**config.mk**
```make
export PLATFORM = ihp-sg13g2
export DESIGN_NAME = id_ex_stage_flat
export DESIGN_NICKNAME = d
export VERILOG_FILES = /design/src/rtl/riscv_pkg.sv /design/src/rtl/id_ex_stage_if.sv /design/src/rtl/alu_ctrl_dec.sv /design/src/rtl/id_ex_stage.sv /design/src/flat_wrapper.sv
export SDC_FILE = /design/constraint.sdc
export NUM_CORES = 1
export LEC_CHECK = 0
export BUFFER_PORTS_ARGS = -buffer_cell sg13g2_buf_2
export CAP_MARGIN = 20
export CORE_MARGIN = 18
export CORE_UTILIZATION = 48
export DETAILED_ROUTE_END_ITERATION = 7
export PLACE_DENSITY = 0.79
export SLEW_MARGIN = 10
export SYNTH_ARGS = -nofsm -noshare
export SYNTH_HDL_FRONTEND = slang
export SYNTH_SLANG_ARGS = --single-unit
```
**constraint.sdc**
```tcl
create_clock -name clk -period 1.35 [get_ports clk]
set_clock_uncertainty 0.2 [all_clocks]
set_input_delay 0.135 -clock clk [delete_from_list [all_inputs] [get_ports clk]]
set_output_delay 0.135 -clock clk [all_outputs]
set_load 0.05 [all_outputs]
```
**src/rtl/riscv_pkg.sv**
```systemverilog
// Shared RV32I definitions for the ID/EX stage: ALU op codes, opcodes, operand-source
// selects, the decoder result and the pipeline-register layout.
package riscv_pkg;

    localparam int XLEN   = 32;
    localparam int REG_AW = 5;

    localparam logic [3:0] ALU_ADD  = 4'b0000;
    localparam logic [3:0] ALU_OR   = 4'b0001;
    localparam logic [3:0] ALU_AND  = 4'b0010;
    localparam logic [3:0] ALU_SLT  = 4'b0100;
    localparam logic [3:0] ALU_LUI  = 4'b0110;
    localparam logic [3:0] ALU_SUB  = 4'b0111;
    localparam logic [3:0] ALU_SLL  = 4'b1000;
    localparam logic [3:0] ALU_XOR  = 4'b1001;
    localparam logic [3:0] ALU_SRL  = 4'b1010;
    localparam logic [3:0] ALU_BGE  = 4'b1011;
    localparam logic [3:0] ALU_SLTU = 4'b1100;
    localparam logic [3:0] ALU_SRA  = 4'b1110;

    localparam logic [6:0] OPC_OP     = 7'b0110011;
    localparam logic [6:0] OPC_OP_IMM = 7'b0010011;
    localparam logic [6:0] OPC_LOAD   = 7'b0000011;
    localparam logic [6:0] OPC_STORE  = 7'b0100011;
    localparam logic [6:0] OPC_LUI    = 7'b0110111;
    localparam logic [6:0] OPC_AUIPC  = 7'b0010111;
    localparam logic [6:0] OPC_JAL    = 7'b1101111;
    localparam logic [6:0] OPC_JALR   = 7'b1100111;
    localparam logic [6:0] OPC_BRANCH = 7'b1100011;

    typedef enum logic [1:0] {
        XSRC_RS1  = 2'd0,
        XSRC_PC   = 2'd1,
        XSRC_ZERO = 2'd2
    } x_src_e;

    typedef enum logic [1:0] {
        YSRC_RS2  = 2'd0,
        YSRC_IMM  = 2'd1,
        YSRC_FOUR = 2'd2
    } y_src_e;

    typedef struct packed {
        logic [3:0] control;
        x_src_e     x_src;
        y_src_e     y_src;
        logic       regwrite;
        logic       memread;
        logic       memwrite;
        logic       branch;
        logic       illegal;
    } dec_t;

    typedef struct packed {
        logic              valid;
        logic [REG_AW-1:0] rd;
        logic              regwrite;
        logic              memread;
        logic              memwrite;
        logic              branch;
        logic [2:0]        funct3;
        logic [3:0]        control;
        logic              illegal;
        x_src_e            x_src;
        y_src_e            y_src;
        logic [REG_AW-1:0] rs1_idx;
        logic [REG_AW-1:0] rs2_idx;
        logic [XLEN-1:0]   rs1_data;
        logic [XLEN-1:0]   rs2_data;
        logic [XLEN-1:0]   pc;
        logic [XLEN-1:0]   imm;
    } pipe_t;

    // A bubble selects X=0 and Y=IMM=0, so the ALU sees zero operands without extra gating.
    localparam pipe_t PIPE_BUBBLE = '{
        valid:    1'b0,
        rd:       {REG_AW{1'b0}},
        regwrite: 1'b0,
        memread:  1'b0,
        memwrite: 1'b0,
        branch:   1'b0,
        funct3:   3'b000,
        control:  ALU_ADD,
        illegal:  1'b0,
        x_src:    XSRC_ZERO,
        y_src:    YSRC_IMM,
        rs1_idx:  {REG_AW{1'b0}},
        rs2_idx:  {REG_AW{1'b0}},
        rs1_data: {XLEN{1'b0}},
        rs2_data: {XLEN{1'b0}},
        pc:       {XLEN{1'b0}},
        imm:      {XLEN{1'b0}}
    };

    function automatic logic fwd_hit(input logic              we,
                                     input logic [REG_AW-1:0] rd,
                                     input logic [REG_AW-1:0] rs);
        return we & (rd != {REG_AW{1'b0}}) & (rd == rs);
    endfunction

endpackage

```
**src/rtl/id_ex_stage_if.sv**
```systemverilog
// IF/ID-side, forwarding and ALU-side signals of the ID/EX stage, bundled as one interface.
interface id_ex_stage_if;
    import riscv_pkg::*;

    logic              valid_in;
    logic [6:0]        opcode;
    logic [2:0]        funct3;
    logic              funct7_b5;
    logic [XLEN-1:0]   pc_in;
    logic [REG_AW-1:0] rs1_in;
    logic [REG_AW-1:0] rs2_in;
    logic [REG_AW-1:0] rd_in;
    logic [XLEN-1:0]   rs1_data;
    logic [XLEN-1:0]   rs2_data;
    logic [XLEN-1:0]   imm;
    logic              flush;
    logic [REG_AW-1:0] exm_rd;
    logic              exm_we;
    logic [XLEN-1:0]   exm_res;
    logic [REG_AW-1:0] mwb_rd;
    logic              mwb_we;
    logic [XLEN-1:0]   mwb_res;

    logic [XLEN-1:0]   x;
    logic [XLEN-1:0]   y;
    logic [3:0]        control;
    logic              valid_out;
    logic [REG_AW-1:0] rd_out;
    logic              regwrite_out;
    logic              memread_out;
    logic              memwrite_out;
    logic              branch_out;
    logic [2:0]        funct3_out;
    logic [XLEN-1:0]   rs2_fwd;
    logic              stall;
    logic              illegal;

    modport master (
        output valid_in, opcode, funct3, funct7_b5, pc_in, rs1_in, rs2_in, rd_in,
               rs1_data, rs2_data, imm, flush, exm_rd, exm_we, exm_res,
               mwb_rd, mwb_we, mwb_res,
        input  x, y, control, valid_out, rd_out, regwrite_out, memread_out,
               memwrite_out, branch_out, funct3_out, rs2_fwd, stall, illegal
    );

    modport slave (
        input  valid_in, opcode, funct3, funct7_b5, pc_in, rs1_in, rs2_in, rd_in,
               rs1_data, rs2_data, imm, flush, exm_rd, exm_we, exm_res,
               mwb_rd, mwb_we, mwb_res,
        output x, y, control, valid_out, rd_out, regwrite_out, memread_out,
               memwrite_out, branch_out, funct3_out, rs2_fwd, stall, illegal
    );

endinterface

```
**src/rtl/alu_ctrl_dec.sv**
```systemverilog
// Combinational decode of opcode/funct3/funct7[5] into ALU op, operand sources and
// control flags; unknown opcodes raise the illegal flag.
module alu_ctrl_dec
    import riscv_pkg::*;
(
    input  logic [6:0] opcode,
    input  logic [2:0] funct3,
    input  logic       funct7_b5,
    output dec_t       dec
);

    // Arithmetic op shared by OP and OP-IMM; SUB only exists in the register form.
    function automatic logic [3:0] arith_op(input logic [2:0] f3,
                                            input logic       b5,
                                            input logic       is_reg);
        logic [3:0] op;
        case (f3)
            3'b000:  op = (is_reg & b5) ? ALU_SUB : ALU_ADD;
            3'b001:  op = ALU_SLL;
            3'b010:  op = ALU_SLT;
            3'b011:  op = ALU_SLTU;
            3'b100:  op = ALU_XOR;
            3'b101:  op = b5 ? ALU_SRA : ALU_SRL;
            3'b110:  op = ALU_OR;
            3'b111:  op = ALU_AND;
            default: op = ALU_ADD;
        endcase
        return op;
    endfunction

    // Opcode decode with safe defaults so an unrecognised opcode yields no side effects.
    always_comb begin
        dec.control  = ALU_ADD;
        dec.x_src    = XSRC_ZERO;
        dec.y_src    = YSRC_IMM;
        dec.regwrite = 1'b0;
        dec.memread  = 1'b0;
        dec.memwrite = 1'b0;
        dec.branch   = 1'b0;
        dec.illegal  = 1'b0;
        case (opcode)
            OPC_OP: begin
                dec.control  = arith_op(funct3, funct7_b5, 1'b1);
                dec.x_src    = XSRC_RS1;
                dec.y_src    = YSRC_RS2;
                dec.regwrite = 1'b1;
            end
            OPC_OP_IMM: begin
                dec.control  = arith_op(funct3, funct7_b5, 1'b0);
                dec.x_src    = XSRC_RS1;
                dec.regwrite = 1'b1;
            end
            OPC_LOAD: begin
                dec.x_src    = XSRC_RS1;
                dec.regwrite = 1'b1;
                dec.memread  = 1'b1;
            end
            OPC_STORE: begin
                dec.x_src    = XSRC_RS1;
                dec.memwrite = 1'b1;
            end
            OPC_LUI: begin
                dec.control  = ALU_LUI;
                dec.regwrite = 1'b1;
            end
            OPC_AUIPC: begin
                dec.x_src    = XSRC_PC;
                dec.regwrite = 1'b1;
            end
            OPC_JAL, OPC_JALR: begin
                dec.x_src    = XSRC_PC;
                dec.y_src    = YSRC_FOUR;
                dec.regwrite = 1'b1;
            end
            OPC_BRANCH: begin
                dec.x_src  = XSRC_RS1;
                dec.y_src  = YSRC_RS2;
                dec.branch = 1'b1;
                case (funct3)
                    3'b000, 3'b001: dec.control = ALU_SUB;
                    3'b100:         dec.control = ALU_SLT;
                    3'b101:         dec.control = ALU_BGE;
                    3'b110, 3'b111: dec.control = ALU_SLTU;
                    default:        dec.control = ALU_ADD;
                endcase
            end
            default: begin
                dec.illegal = 1'b1;
            end
        endcase
    end

endmodule

```
**src/rtl/id_ex_stage.sv**
```systemverilog
// ID/EX pipeline register for the RV32I core: captures decoded fields, detects load-use
// hazards and forwards EX/MEM and MEM/WB results into the ALU operands.
module id_ex_stage
    import riscv_pkg::*;
(
    input  logic          clk,
    input  logic          reset,
    id_ex_stage_if.slave  bus
);

    dec_t            dec_s;
    pipe_t           pipe_d;
    pipe_t           pipe_q;
    logic            stall_s;
    logic [XLEN-1:0] rs1_fwd_s;
    logic [XLEN-1:0] rs2_fwd_s;
    logic [XLEN-1:0] x_s;
    logic [XLEN-1:0] y_s;

    alu_ctrl_dec u_dec (
        .opcode    (bus.opcode),
        .funct3    (bus.funct3),
        .funct7_b5 (bus.funct7_b5),
        .dec       (dec_s)
    );

    // A load in EX whose target is read by the instruction in IF/ID must wait one cycle.
    assign stall_s = pipe_q.valid & pipe_q.memread & (pipe_q.rd != {REG_AW{1'b0}}) &
                     bus.valid_in &
                     ((pipe_q.rd == bus.rs1_in) | (pipe_q.rd == bus.rs2_in));

    // Next pipeline contents: flush beats stall, both beat a normal capture.
    always_comb begin
        pipe_d = PIPE_BUBBLE;
        if (bus.flush) begin
            pipe_d = PIPE_BUBBLE;
        end else if (stall_s) begin
            pipe_d = PIPE_BUBBLE;
        end else if (!bus.valid_in) begin
            pipe_d = PIPE_BUBBLE;
        end else if (dec_s.illegal) begin
            pipe_d.illegal = 1'b1;
        end else begin
            pipe_d.valid    = 1'b1;
            pipe_d.rd       = bus.rd_in;
            pipe_d.regwrite = dec_s.regwrite & (bus.rd_in != {REG_AW{1'b0}});
            pipe_d.memread  = dec_s.memread;
            pipe_d.memwrite = dec_s.memwrite;
            pipe_d.branch   = dec_s.branch;
            pipe_d.funct3   = bus.funct3;
            pipe_d.control  = dec_s.control;
            pipe_d.x_src    = dec_s.x_src;
            pipe_d.y_src    = dec_s.y_src;
            pipe_d.rs1_idx  = bus.rs1_in;
            pipe_d.rs2_idx  = bus.rs2_in;
            pipe_d.rs1_data = bus.rs1_data;
            pipe_d.rs2_data = bus.rs2_data;
            pipe_d.pc       = bus.pc_in;
            pipe_d.imm      = bus.imm;
        end
    end

    // Pipeline register with synchronous reset.
    always_ff @(posedge clk) begin
        if (reset) begin
            pipe_q <= PIPE_BUBBLE;
        end else begin
            pipe_q <= pipe_d;
        end
    end

    // Operand forwarding: the younger EX/MEM result wins over MEM/WB.
    always_comb begin
        rs1_fwd_s = pipe_q.rs1_data;
        rs2_fwd_s = pipe_q.rs2_data;
        if (fwd_hit(bus.exm_we, bus.exm_rd, pipe_q.rs1_idx)) begin
            rs1_fwd_s = bus.exm_res;
        end else if (fwd_hit(bus.mwb_we, bus.mwb_rd, pipe_q.rs1_idx)) begin
            rs1_fwd_s = bus.mwb_res;
        end else begin
            rs1_fwd_s = pipe_q.rs1_data;
        end
        if (fwd_hit(bus.exm_we, bus.exm_rd, pipe_q.rs2_idx)) begin
            rs2_fwd_s = bus.exm_res;
        end else if (fwd_hit(bus.mwb_we, bus.mwb_rd, pipe_q.rs2_idx)) begin
            rs2_fwd_s = bus.mwb_res;
        end else begin
            rs2_fwd_s = pipe_q.rs2_data;
        end
    end

    // Operand source selection; PC, IMM and the link constant bypass forwarding.
    always_comb begin
        x_s = {XLEN{1'b0}};
        y_s = {XLEN{1'b0}};
        case (pipe_q.x_src)
            XSRC_RS1:  x_s = rs1_fwd_s;
            XSRC_PC:   x_s = pipe_q.pc;
            XSRC_ZERO: x_s = {XLEN{1'b0}};
            default:   x_s = {XLEN{1'b0}};
        endcase
        case (pipe_q.y_src)
            YSRC_RS2:  y_s = rs2_fwd_s;
            YSRC_IMM:  y_s = pipe_q.imm;
            YSRC_FOUR: y_s = XLEN'(4);
            default:   y_s = {XLEN{1'b0}};
        endcase
    end

    assign bus.x            = x_s;
    assign bus.y            = y_s;
    assign bus.rs2_fwd      = rs2_fwd_s;
    assign bus.stall        = stall_s;
    assign bus.control      = pipe_q.control;
    assign bus.valid_out    = pipe_q.valid;
    assign bus.rd_out       = pipe_q.rd;
    assign bus.regwrite_out = pipe_q.regwrite;
    assign bus.memread_out  = pipe_q.memread;
    assign bus.memwrite_out = pipe_q.memwrite;
    assign bus.branch_out   = pipe_q.branch;
    assign bus.funct3_out   = pipe_q.funct3;
    assign bus.illegal      = pipe_q.illegal;

endmodule

```
**src/flat_wrapper.sv**
```systemverilog
// flat-port wrapper written by rule: the top's interface ports become plain ports
module id_ex_stage_flat import riscv_pkg::*;
  (clk, reset, bus_valid_in, bus_opcode, bus_funct3, bus_funct7_b5, bus_pc_in, bus_rs1_in, bus_rs2_in, bus_rd_in, bus_rs1_data, bus_rs2_data, bus_imm, bus_flush, bus_exm_rd, bus_exm_we, bus_exm_res, bus_mwb_rd, bus_mwb_we, bus_mwb_res, bus_x, bus_y, bus_control, bus_valid_out, bus_rd_out, bus_regwrite_out, bus_memread_out, bus_memwrite_out, bus_branch_out, bus_funct3_out, bus_rs2_fwd, bus_stall, bus_illegal);
  id_ex_stage_if bus_i ();
  input  logic clk;
  input  logic reset;
  input wire logic [$bits(bus_i.valid_in)-1:0] bus_valid_in;
  input wire logic [$bits(bus_i.opcode)-1:0] bus_opcode;
  input wire logic [$bits(bus_i.funct3)-1:0] bus_funct3;
  input wire logic [$bits(bus_i.funct7_b5)-1:0] bus_funct7_b5;
  input wire logic [$bits(bus_i.pc_in)-1:0] bus_pc_in;
  input wire logic [$bits(bus_i.rs1_in)-1:0] bus_rs1_in;
  input wire logic [$bits(bus_i.rs2_in)-1:0] bus_rs2_in;
  input wire logic [$bits(bus_i.rd_in)-1:0] bus_rd_in;
  input wire logic [$bits(bus_i.rs1_data)-1:0] bus_rs1_data;
  input wire logic [$bits(bus_i.rs2_data)-1:0] bus_rs2_data;
  input wire logic [$bits(bus_i.imm)-1:0] bus_imm;
  input wire logic [$bits(bus_i.flush)-1:0] bus_flush;
  input wire logic [$bits(bus_i.exm_rd)-1:0] bus_exm_rd;
  input wire logic [$bits(bus_i.exm_we)-1:0] bus_exm_we;
  input wire logic [$bits(bus_i.exm_res)-1:0] bus_exm_res;
  input wire logic [$bits(bus_i.mwb_rd)-1:0] bus_mwb_rd;
  input wire logic [$bits(bus_i.mwb_we)-1:0] bus_mwb_we;
  input wire logic [$bits(bus_i.mwb_res)-1:0] bus_mwb_res;
  output wire logic [$bits(bus_i.x)-1:0] bus_x;
  output wire logic [$bits(bus_i.y)-1:0] bus_y;
  output wire logic [$bits(bus_i.control)-1:0] bus_control;
  output wire logic [$bits(bus_i.valid_out)-1:0] bus_valid_out;
  output wire logic [$bits(bus_i.rd_out)-1:0] bus_rd_out;
  output wire logic [$bits(bus_i.regwrite_out)-1:0] bus_regwrite_out;
  output wire logic [$bits(bus_i.memread_out)-1:0] bus_memread_out;
  output wire logic [$bits(bus_i.memwrite_out)-1:0] bus_memwrite_out;
  output wire logic [$bits(bus_i.branch_out)-1:0] bus_branch_out;
  output wire logic [$bits(bus_i.funct3_out)-1:0] bus_funct3_out;
  output wire logic [$bits(bus_i.rs2_fwd)-1:0] bus_rs2_fwd;
  output wire logic [$bits(bus_i.stall)-1:0] bus_stall;
  output wire logic [$bits(bus_i.illegal)-1:0] bus_illegal;
  assign bus_i.valid_in = bus_valid_in;
  assign bus_i.opcode = bus_opcode;
  assign bus_i.funct3 = bus_funct3;
  assign bus_i.funct7_b5 = bus_funct7_b5;
  assign bus_i.pc_in = bus_pc_in;
  assign bus_i.rs1_in = bus_rs1_in;
  assign bus_i.rs2_in = bus_rs2_in;
  assign bus_i.rd_in = bus_rd_in;
  assign bus_i.rs1_data = bus_rs1_data;
  assign bus_i.rs2_data = bus_rs2_data;
  assign bus_i.imm = bus_imm;
  assign bus_i.flush = bus_flush;
  assign bus_i.exm_rd = bus_exm_rd;
  assign bus_i.exm_we = bus_exm_we;
  assign bus_i.exm_res = bus_exm_res;
  assign bus_i.mwb_rd = bus_mwb_rd;
  assign bus_i.mwb_we = bus_mwb_we;
  assign bus_i.mwb_res = bus_mwb_res;
  assign bus_x = bus_i.x;
  assign bus_y = bus_i.y;
  assign bus_control = bus_i.control;
  assign bus_valid_out = bus_i.valid_out;
  assign bus_rd_out = bus_i.rd_out;
  assign bus_regwrite_out = bus_i.regwrite_out;
  assign bus_memread_out = bus_i.memread_out;
  assign bus_memwrite_out = bus_i.memwrite_out;
  assign bus_branch_out = bus_i.branch_out;
  assign bus_funct3_out = bus_i.funct3_out;
  assign bus_rs2_fwd = bus_i.rs2_fwd;
  assign bus_stall = bus_i.stall;
  assign bus_illegal = bus_i.illegal;
  id_ex_stage u_core (.clk(clk), .reset(reset), .bus(bus_i));
endmodule
```
==> results of run 1 <==
critical path, cell delays in order, from the launching register on:
cell and delay [ns]:
dfrbpq_2 0.20, or2_1 0.12, a221oi_1 0.18, buf_4 0.17, nand2_2 0.10, buf_8 0.12
buf_8 0.08, mux2_1 0.14, o21ai_1 0.17, buf_4 0.18
state kept, by name, summed over array words and instances (netlist names), 3 cells and up:
name / cells
u_core.bus.rd_out: 5
u_core.pipe_q: 142
u_core.bus.funct3_out: 3
u_core.bus.control: 4
timing repair:
item                       4_1_cts  5_1_grt
pin swaps                       38       70
gates cloned                     0        0
hold endpoints to repair       159        3
hold buffers                   162        2
gates resized for setup        155      228
setup buffers                   11       79
setup endpoints to repair      253      257
power groups by stage:
stage / Combinational, mW / Clock (mW) / Sequential, mW
finish: 1.55 / 5.23 / 6.45
global route: 1.63 / 5.45 / 6.45
CTS: 1.21 / 5.15 / 6.45
floorplan: 0.469 / 0 / 6.50
detailed placement: 0.875 / 0 / 6.50
global placement: 0.859 / 0 / 6.50
area by class of cell:
cell class / instances / area, sq um / area share
inverters: 258 / 1400 / 0.0447
multi-input cells: 598 / 7700 / 0.245
clock buffers: 49 / 1500 / 0.0479
tie cells: 160 / 1160 / 0.0370
repair buffers: 810 / 11800 / 0.375
flip-flops and latches: 160 / 7860 / 0.250
worst max-delay path by stage:
stage	startpoint	end
2_1_floorplan	u_core.pipe_q[134]	bus_x[24]
3_3_place_gp	bus_mwb_rd[2]	bus_y[11]
3_5_place_dp	bus_mwb_rd[2]	bus_y[4]
4_1_cts	u_core.pipe_q[130]	bus_y[22]
5_1_grt	u_core.pipe_q[128]	bus_y[13]
6_report	u_core.pipe_q[128]	bus_y[13]
metrics by stage:
stage	utilization	hold slack [ns]	setup slack, ns
after CTS	0.781	-0.0278	-0.697
after global placement	0.641	0.0876	-0.354
after global routing	0.861	0.0324	-0.893
final	0.861	0.0411	-0.823
after floorplan	-	-0.00356	-0.252
after detailed placement	0.641	0.0912	-0.373
cell usage after synthesis:
cell	count
nand2_2	2
buf_4	17
and2_1	6
a21oi_2	20
and4_1	1
xnor2_1	7
a22oi_1	66
and3_2	1
buf_1	32
nand3b_1	2
nand2b_2	1
and3_1	21
or2_1	4
a21oi_1	44
buf_16	11
nand4_1	2
nor4_2	3
a221oi_1	2
nor2b_1	5
buf_8	22
nor2_1	50
nand2_1	12
tiehi	1
dfrbpq_1	160
inv_1	258
mux2_1	45
xor2_1	22
nor4_1	7
or4_1	1
nor3_2	100
a21o_1	3
buf_2	24
o21ai_1	72
nand3_1	6
nor3_1	88
nand2b_1	5
per-layer routing:
| metal | track usage | vias to the layer above |
|---|---|---|
| Metal5 | 0 | - |
| Metal3 | 0.208 | 1089 |
| Metal4 | 0.0300 | 47 |
| Metal2 | 0.390 | 5802 |
| Metal1 | - | 5431 |
cells by family (layout without fill, tap and decap cells):
| family | count (synthesis) | after routing |
|---|---|---|
| multiplexers | 45 | 45 |
| buffers and inverters | 364 | 1117 |
| flip-flops | 160 | 160 |
| other | 1 | 160 |
| AO/OA/AOI/OAI | 207 | 207 |
| AND/OR/NAND/NOR | 317 | 317 |
| XOR/XNOR | 29 | 29 |
==> metrics.yaml, run 1 <==
yosys:
  syn_inst: 1123
  yosys.area_share.simple: 0.203
  yosysTopAreaCell: "dfrbpq_1"
  synth-compound-area-share: 0.118
  syn_area_sq_um: 18000
  synth_xor_area_frac: 0.0234
  ys_seq_area_frac: 0.436
  synth_comb_area_leader: "simple AND/OR/NAND/NOR gates"
  synth.distinct_cells: 36
  yosysWarnings: 1
  avgSynthCellArea_sq_um: 16.0
  ys_ff_latch: 160
  netlist.area_leader.share: 0.436
  synth_area_leaders: "dfrbpq_1 (44%), nor3_2 (9.1%), inv_1 (7.8%)"
  muxShareOfSynthArea: 0.0454
timing:
  setup_slack_ns: -0.823
  rsz0062_at_grt: "yes"
  max_slew.worst_pin.slew_ns: 0.366
  hold_viol: 0
  setup_viol: 257
  maxSlewHeadroom: 0.854
  finalSetupTns_ns: -124.83
  fin_crit_ns: 2.17
  drv_fanout: 1
  fmax_mhz: 460
  fin_crit_sh: 1.61
  maxSlewViolCount: 0
setup_path:
  r2r_end: "u_core.bus.control[1]"
  crit_type: "reg2out"
  r2r_cells: 12
  crit_fanout: 7
  r2r-start: "u_core.bus.rd_out[1]"
  cp-end-kind: "output pin"
  cp.required_ns: 1.01
  worstSetupStartpointType: "register"
  worstPathArrival_ns: 1.84
  reg2reg_slack_ns: -0.41
pwr:
  clkPwrFrac: 0.395
  p_sw_mw: 2.44
  intPower_mw: 10.8
  netSwitchingFraction: 0.184
  power.density_nw_per_um2: 422
  total_power_mw: 13.2
  p_leak_nw: 722
  power_frac_comb: 0.117
  pwr-share-seq: 0.487
  ir_drop_v: 0.0151
floorplanning:
  die_area_sq_um: 52700
  rows: 50
  tapCellCount: 0
  io_pins: 349
  start_util: 0.493
  core_region_area_sq_um: 36500
  die_w_um: 230
  die_h_um: 230
global_routing:
  grt-ovfl-total: 0
  grt_pass1_vias: 11111
  track_usage: 0.151
  grt_max_degree: 17
  grt_first_pass_wirelength_mm: 88.3
  antenna_found_initial: 0
finish:
  mostFrequentLayoutCell: "buf_2"
  syn_to_final_growth_pct: 74.6
  diodes: 0
  fin_area_sq_um: 31400
  final_cell_mix: "buf_2 (286), inv_1 (258), dlygate4sd3_1 (162), tiehi (160), nor3_2 (153)"
  nets: 2271
  finalNonFillerCells: 2035
  drive_gt1_frac: 0.401
  fillers: 1014
place:
  portBuffers: 348
  placed_cells: 1736
  placed_area_sq_um: 23400
  hpwl_mm: 42.8
  gp_congestion: 0.598
clock_network:
  clkTransAtPathRegs_ns: 0.03
  htree_levels: 5
  clock_latency_ns: 0.37
  clock_sinks: 160
  cts_buffers: 49
  clock_path_buffers: 3
  cts_root_buffer: "buf_8"
  cts_tree: "done"
route:
  dr.pass1.iters: 5
  drt-total-wl_mm: 72.1
  metal2_length_mm: 35.6
  viasPerCell: 6.08
  wl_per_cell_um: 35.4
  drtAntennaViolNets: 0
  first_iter_violations: 1414
  topRoutingLayerUsed: "Metal5"
  drcViolationCount: 0
  num_vias: 12369
  dr_wl_metal3_mm: 26.2
  dr_wl_metal4_mm: 10.1
min_path:
  whs_path_depth: 7
  hold-path-endpoint: "u_core.bus.control[1]"
  hp-start: "bus_opcode[2]"
  min_path_type: "in2reg"
status:
  violations: "max-fanout violations, negative setup slack"
  outcome: "finished with violations"
job:
  max_cap_viol_count: 0
Power figures use the tool's default switching activity.
==> inputs of run 2 (changes only) <==
Settings changed: CORE_UTILIZATION 48 to 36, PLACE_DENSITY 0.79 to not set.
==> run 2 against run 1 <==
Net effect: the flow still finishes with violations (max-fanout violations, negative setup slack); setup slack better by 0.085 ns; core utilization shrank 26 points; combinational power is 16% lower; power is 2.4% lower; wire length is 19% lower; register-to-register slack improved by 0.14 ns; clock power shrank 1%; sequential cell count unchanged; global-route usage is 4.0 points lower; largest cell class unchanged; largest power group unchanged; highest routed layer unchanged.
==> metrics.yaml, run 2 (same netlist as run 1, synthesis figures left out) <==
finish:
  finalNonFillerCells: 1973  # was 2,035
  mostFrequentLayoutCell: "buf_2"  # unchanged
  diodes: 0  # unchanged
  fin_area_sq_um: 29500  # was 31,400 sq um
  regMostFlops: "u_core.pipe_q"  # unchanged
  syn_to_final_growth_pct: 63.9  # was 74.6%
  final_cell_mix: "buf_2 (281), inv_1 (258), tiehi (160), dlygate4sd3_1 (158), dfrbpq_1 (154)"  # was buf_2 (286), inv_1 (258), dlygate4sd3_1 (162), tiehi (160), nor3_2 (153)
  largest_register_ffs: 142  # unchanged
  nets: 2209  # was 2,271
  drive_gt1_frac: 0.367  # was 0.401
floorplanning:
  io_pins: 349  # unchanged
  tapCellCount: 0  # unchanged
  die_w_um: 259  # was 230 um
  die_area_sq_um: 67300  # was 52,700 sq um
  core_region_area_sq_um: 48900  # was 36,500 sq um
  die_h_um: 259  # was 230 um
  rows: 58  # was 50
  start_util: 0.367  # was 0.493
place:
  placed_cells: 1736  # unchanged
  pre_cts_ws_ns: -0.443  # was -0.373 ns
  hpwl_mm: 45.1  # was 42.8 mm
  gp_congestion: 0.616  # was 0.598
  placed_area_sq_um: 23800  # was 23,400 sq um
  portBuffers: 348  # unchanged
setup_path:
  slowest_delay_ns: 0.18  # was 0.20 ns
  crit_slowest_cell: "dfrbpq_2"  # unchanged
  crit_type: "reg2out"  # unchanged
  cp.required_ns: 1.01  # about the same
  crit_buf_inv: 4  # unchanged
  path_cells: "or2_1 > a221oi_1 > buf_4 > buf_1 > nand2_2 > buf_8 > mux2_1 > o21ai_1 > buf_4"  # was or2_1 > a221oi_1 > buf_4 > nand2_2 > buf_8 > buf_8 > mux2_1 > o21ai_1 > buf_4
  crit_top_cell: "buf_4"
  cp-end-kind: "output pin"  # unchanged
  crit_fanout: 8  # was 7
  worstSetupStartpointType: "register"  # unchanged
  worstPathArrival_ns: 1.75  # was 1.84 ns
  critPathTopFamily: "buffers and inverters"  # unchanged
status:
  violations: "max-fanout violations, negative setup slack"  # unchanged
  outcome: "finished with violations"  # unchanged
route:
  dr.pass1.iters: 5  # unchanged
  viasPerCell: 5.35  # was 6.08
  wl_per_cell_um: 29.6  # was 35.4 um
  first_iter_violations: 576  # was 1,414
  num_vias: 10561  # was 12,369
  drcViolationCount: 0  # unchanged
  drtAntennaViolNets: 0  # unchanged
  drt-total-wl_mm: 58.5  # was 72.1 mm
timing:
  fmax_mhz: 479  # was 460 MHz
  setup_slack_ns: -0.738  # was -0.823 ns
  max_slew.worst_pin.slew_ns: 0.231  # was 0.366 ns
  fin_crit_sh: 1.55  # was 1.61
  maxSlewViolCount: 0  # unchanged
  rsz0062_at_grt: "yes"  # unchanged
  hold_viol: 0  # unchanged
  fin_crit_ns: 2.09  # was 2.17 ns
  hold_slack_ns: 0.0258  # was 0.0411 ns
  maxSlewHeadroom: 0.908  # was 0.854
  drv_fanout: 1  # unchanged
  setup_viol: 253  # was 257
global_routing:
  grt_max_degree: 17  # unchanged
  grt_pass1_vias: 10854  # was 11,111
  track_usage: 0.111  # was 0.151
  grt_first_pass_wirelength_mm: 84.8  # was 88.3 mm
  antenna_found_initial: 0  # unchanged
  grt-ovfl-total: 0  # unchanged
clock_network:
  cts_buffers: 49  # unchanged
  cts_tree: "done"  # unchanged
  clock_latency_ns: 0.37  # about the same
  clock_path_buffers: 3  # unchanged
  clkTransAtPathRegs_ns: 0.03  # about the same
  clock_sinks: 160  # unchanged
  htree_levels: 5  # unchanged
  cts_root_buffer: "buf_8"  # unchanged
pwr:
  p_leak_nw: 1520  # was 722 nW
  power.density_nw_per_um2: 438  # was 422 nW/um^2
  total_power_mw: 12.9  # was 13.2 mW
  ir_drop_v: 0.00974  # was 0.0151 V
job:
  max_cap_viol_count: 0  # unchanged
min_path:
  min_path_type: "in2reg"  # unchanged
run 2: final timing paths:
kind                                            from                    end  slack [ns]  cells after the start
worst min register to register  u_core.bus.valid_out  u_core.bus.branch_out        0.41                      4
worst max-delay path              u_core.pipe_q[128]               bus_y[8]       -0.74                      9
worst max register to register  u_core.bus.rd_out[3]     u_core.pipe_q[138]       -0.27                     10
worst min-delay path                   bus_opcode[1]     u_core.pipe_q[138]        0.03                      6
run 2: timing repair:
action,4_1_cts,5_1_grt
endpoints found under the hold margin,159,0
setup endpoints to repair,254,256
setup buffers,17,14
pin swaps,59,38
gates resized for setup,178,29
hold buffers,158,0
run 2: layout make-up:
| type | count | area (sq um) |
|---|---|---|
| fill | 2475 | 19500 |
| timing repair buffer | 748 | 10300 |
| sequential | 160 | 7850 |
| multi-input combinational | 598 | 7250 |
| clock buffer | 49 | 1500 |
| inverter | 258 | 1400 |
| tie | 160 | 1160 |
run 2: report_power, final:
part | switching, mW | internal (mW)
clock network | 1.66 | 3.51
logic | 0.586 | 0.717
registers | 0.00582 | 6.44
total | 2.25 | 10.7
run 2: worst min-delay path: cells and delay by family:
kind	cells	cell delay, ns
AND/OR/NAND/NOR	2	0.13
AO/OA/AOI/OAI	2	0.11
buffers and inverters	2	0.16
run 2: routing by layer:
metal	global-route usage	vias up	routed length, um
Metal2	0.278	4816	30200
Metal5	0.000606	-	111
Metal1	-	5318	-
Metal3	0.172	421	24900
Metal4	0.00757	6	3290
run 2: metrics by stage:
stage,TNS (ns),util
finish,-90.75,0.602
global route,-116.59,0.602
CTS,-89.58,0.595
detailed placement,-59.12,0.486
global placement,-46.17,0.485
floorplan,-14.84,-
==> inputs of run 3 (changes only) <==
Settings changed: MAX_ROUTING_LAYER set to Metal4, SYNTH_HIERARCHICAL set to 1.
==> run 3 against run 2 <==
Net effect: the flow finishes with violations (negative hold slack, max-fanout violations, negative setup slack); final cell count rose by 2.2%; via count rose by 4.6%; sequential power barely moved; fmax rose by 3.9%; final area rose by 5.8%; largest cell class unchanged; setup slack improved by 0.078 ns; area after synthesis fell by 0.55%; critical path type unchanged; power rose by 1.3%; hold slack got worse by 0.037 ns.
==> metrics.yaml, run 3 <==
global_routing:
  grt_first_pass_wirelength_mm: 86.6  # was 84.8 mm
  track_usage: 0.158  # was 0.111
  grt_max_degree: 17  # unchanged
  antenna_found_initial: 0  # unchanged
  grt-ovfl-total: 0  # unchanged
  grt_pass1_vias: 11151  # was 10,854
yosys:
  synth_area_leaders: "dfrbpq_1 (44%), nor3_2 (9.5%), inv_1 (7.8%)"  # was dfrbpq_1 (44%), nor3_2 (9.1%), inv_1 (7.8%)
  yosysMostFrequentCell: "inv_1"  # unchanged
  ys.flop_type: "dfrbpq_1"  # unchanged
  netlist.area_leader.share: 0.438  # was 0.436
  syn_area_sq_um: 17900  # was 18,000 sq um
  ys_top_cells_by_count: "inv_1 (256), dfrbpq_1 (160), nor3_2 (104)"  # was inv_1 (258), dfrbpq_1 (160), nor3_2 (100)
  yosysWarnings: 5  # was 1
  ys_seq_area_frac: 0.438  # was 0.436
  yosysTopAreaCell: "dfrbpq_1"  # unchanged
  ys_ff_latch: 160  # unchanged
  synth.distinct_cells: 36  # unchanged
  avgSynthCellArea_sq_um: 15.8  # was 16.0 sq um
  syn_inst: 1129  # was 1,123
clock_network:
  htree_levels: 5  # unchanged
  cts_buffers: 49  # unchanged
  cts_tree: "done"  # unchanged
  cts_root_buffer: "buf_8"  # unchanged
  clock_sinks: 160  # unchanged
  clock_latency_ns: 0.36  # was 0.37 ns
  clkTransAtPathRegs_ns: 0.03  # about the same
  clock_path_buffers: 3  # unchanged
setup_path:
  crit_type: "reg2out"  # unchanged
  path_cells: "xor2_1 > nor3_2 > nand4_1 > buf_4 > buf_16 > buf_8 > buf_16 > mux2_1 > o21ai_1 > buf_4"  # was or2_1 > a221oi_1 > buf_4 > buf_1 > nand2_2 > buf_8 > mux2_1 > o21ai_1 > buf_4
  slowest_delay_ns: 0.19  # was 0.18 ns
  cp-end-kind: "output pin"  # unchanged
  crit_fanout: 5  # was 8
  crit_slowest_cell: "dfrbpq_2"  # unchanged
  worstPathArrival_ns: 1.68  # was 1.75 ns
  cp.required_ns: 1.01  # about the same
  crit_buf_inv: 5  # was 4
  worstSetupStartpointType: "register"  # unchanged
  critPathTopFamily: "buffers and inverters"  # unchanged
timing:
  setup_viol: 252  # was 253
  finalSetupTns_ns: -66.63  # was -90.75 ns
  rsz0062_at_grt: "yes"  # unchanged
  hold_slack_ns: -0.0109  # was 0.0258 ns
  fmax_mhz: 497  # was 479 MHz
  maxSlewHeadroom: 0.872  # was 0.908
  setup_slack_ns: -0.661  # was -0.738 ns
  fin_crit_ns: 2.01  # was 2.09 ns
  max_slew.worst_pin.slew_ns: 0.322  # was 0.231 ns
  hold_viol: 1  # was 0
  maxSlewViolCount: 0  # unchanged
  fin_crit_sh: 1.49  # was 1.55
  drv_fanout: 1  # unchanged
pwr:
  total_power_mw: 13.1  # was 12.9 mW
  p_leak_nw: 1440  # was 1520 nW
  ir_drop_v: 0.0159  # was 0.00974 V
  power.density_nw_per_um2: 420  # was 438 nW/um^2
finish:
  regMostFlops: "u_core/pipe_q"  # was u_core.pipe_q
  drive_gt1_frac: 0.393  # was 0.367
  largest_register_ffs: 142  # unchanged
  syn_to_final_growth_pct: 74.3  # was 63.9%
  mostFrequentLayoutCell: "buf_2"  # unchanged
  diodes: 0  # unchanged
  finalNonFillerCells: 2016  # was 1,973
  final_cell_mix: "buf_2 (284), inv_1 (256), nor3_2 (161), tiehi (160), dlygate4sd3_1 (156)"  # was buf_2 (281), inv_1 (258), tiehi (160), dlygate4sd3_1 (158), dfrbpq_1 (154)
  nets: 2252  # was 2,209
route:
  drtAntennaViolNets: 0  # unchanged
  drt-total-wl_mm: 60.6  # was 58.5 mm
  viasPerCell: 5.48  # was 5.35
  wl_per_cell_um: 30.1  # was 29.6 um
  dr.pass1.iters: 4  # was 5
  first_iter_violations: 861  # was 576
  num_vias: 11048  # was 10,561
  drcViolationCount: 0  # unchanged
floorplanning:
  die_h_um: 259  # about the same
  die_area_sq_um: 67000  # was 67,300 sq um
  tapCellCount: 0  # unchanged
  io_pins: 349  # unchanged
  rows: 58  # unchanged
  core_region_area_sq_um: 48700  # was 48,900 sq um
  die_w_um: 259  # about the same
  start_util: 0.367  # about the same
status:
  violations: "negative hold slack, max-fanout violations, negative setup slack"  # was max-fanout violations, negative setup slack
  outcome: "finished with violations"  # unchanged
job:
  max_cap_viol_count: 0  # unchanged
place:
  gp_congestion: 0.748  # was 0.616
  portBuffers: 348  # unchanged
  placed_cells: 1761  # was 1,736
  hpwl_mm: 43.5  # was 45.1 mm
min_path:
  min_path_type: "in2reg"  # unchanged
==> run 3: changes by cell type in the layout (fill, tap and decap cells not counted), moves of 19 or more <==
cell | previous run | this run
nor3_2 | 104 | 161
nor3_1 | 84 | 38
buf_16 | 26 | 69
buf_8 | 149 | 115
a22oi_1 | 66 | 95
and2_1 | 6 | 35
buf_1 | 93 | 113
a21oi_2 | 51 | 32
==> run 3: tightest hold or removal path: cells and delay by family <==
kind | cells | cell delay [ns]
buffers and inverters | 2 | 0.20
AOI/OAI and AO/OA | 2 | 0.10
and+or+nand+nor | 2 | 0.08
==> run 3: cells by family after synthesis <==
group	count (synthesis)	share of synthesized area
buffers and inverters	360	0.173
AND/OR/NAND/NOR	334	0.212
AO/OA/AOI/OAI	213	0.119
flip-flops	160	0.438
multiplexers	35	0.0355
XOR/XNOR	26	0.0211
other	1	0.000406
==> run 3: layout make-up <==
class	instances	area, sq um
Timing Repair Buffer	783	11700
Inverter	256	1390
Sequential cell	160	7860
Fill cell	2233	17600
Multi-Input combinational cell	608	7590
Clock buffer	49	1500
Tie cell	160	1160
==> run 3: path summary, 6_finish.rpt <==
| kind | start | to | slack, ns | depth (start not counted) |
|---|---|---|---|---|
| setup / recovery | u_core/pipe_q[136] | bus_x[3] | -0.66 | 10 |
| hold / removal | bus_opcode[0] | u_core/bus.regwrite_out | -0.01 | 6 |
| setup reg to reg | u_core/bus.rd_out[4] | u_core/pipe_q[64] | -0.14 | 10 |
| hold reg to reg | u_core/bus.memread_out | u_core/pipe_q[137] | 0.52 | 6 |
==> run 3: stage by stage <==
step | instance area [sq um] | util | setup WS (ns)
6_report | 31200 | 0.640 | -0.661
3_3_place_gp | 24100 | 0.495 | -0.309
3_5_place_dp | 24100 | 0.495 | -0.486
5_1_grt | 31200 | 0.640 | -0.789
2_1_floorplan | 19300 | - | -0.214
4_1_cts | 30200 | 0.621 | -0.672
==> run 3: what timing repair did <==
action	CTS	global route
pin swaps	109	48
hold endpoints to repair	157	2
hold buffers	158	1
resized for setup	235	88
setup buffers	29	25
setup endpoints to repair	256	257
==> run 3: metal layers <==
layer | vias to the layer above | wire, um | GRT usage
Metal5 | - | 0 | -
Metal4 | 0 | 3830 | 0.00864
Metal3 | 534 | 24300 | 0.166
Metal2 | 5088 | 32500 | 0.298
Metal1 | 5426 | - | -
==> run 3: power by group <==
part	switching, mW	internal (mW)
logic	0.630	0.816
clock network	1.69	3.51
registers	0.00445	6.44
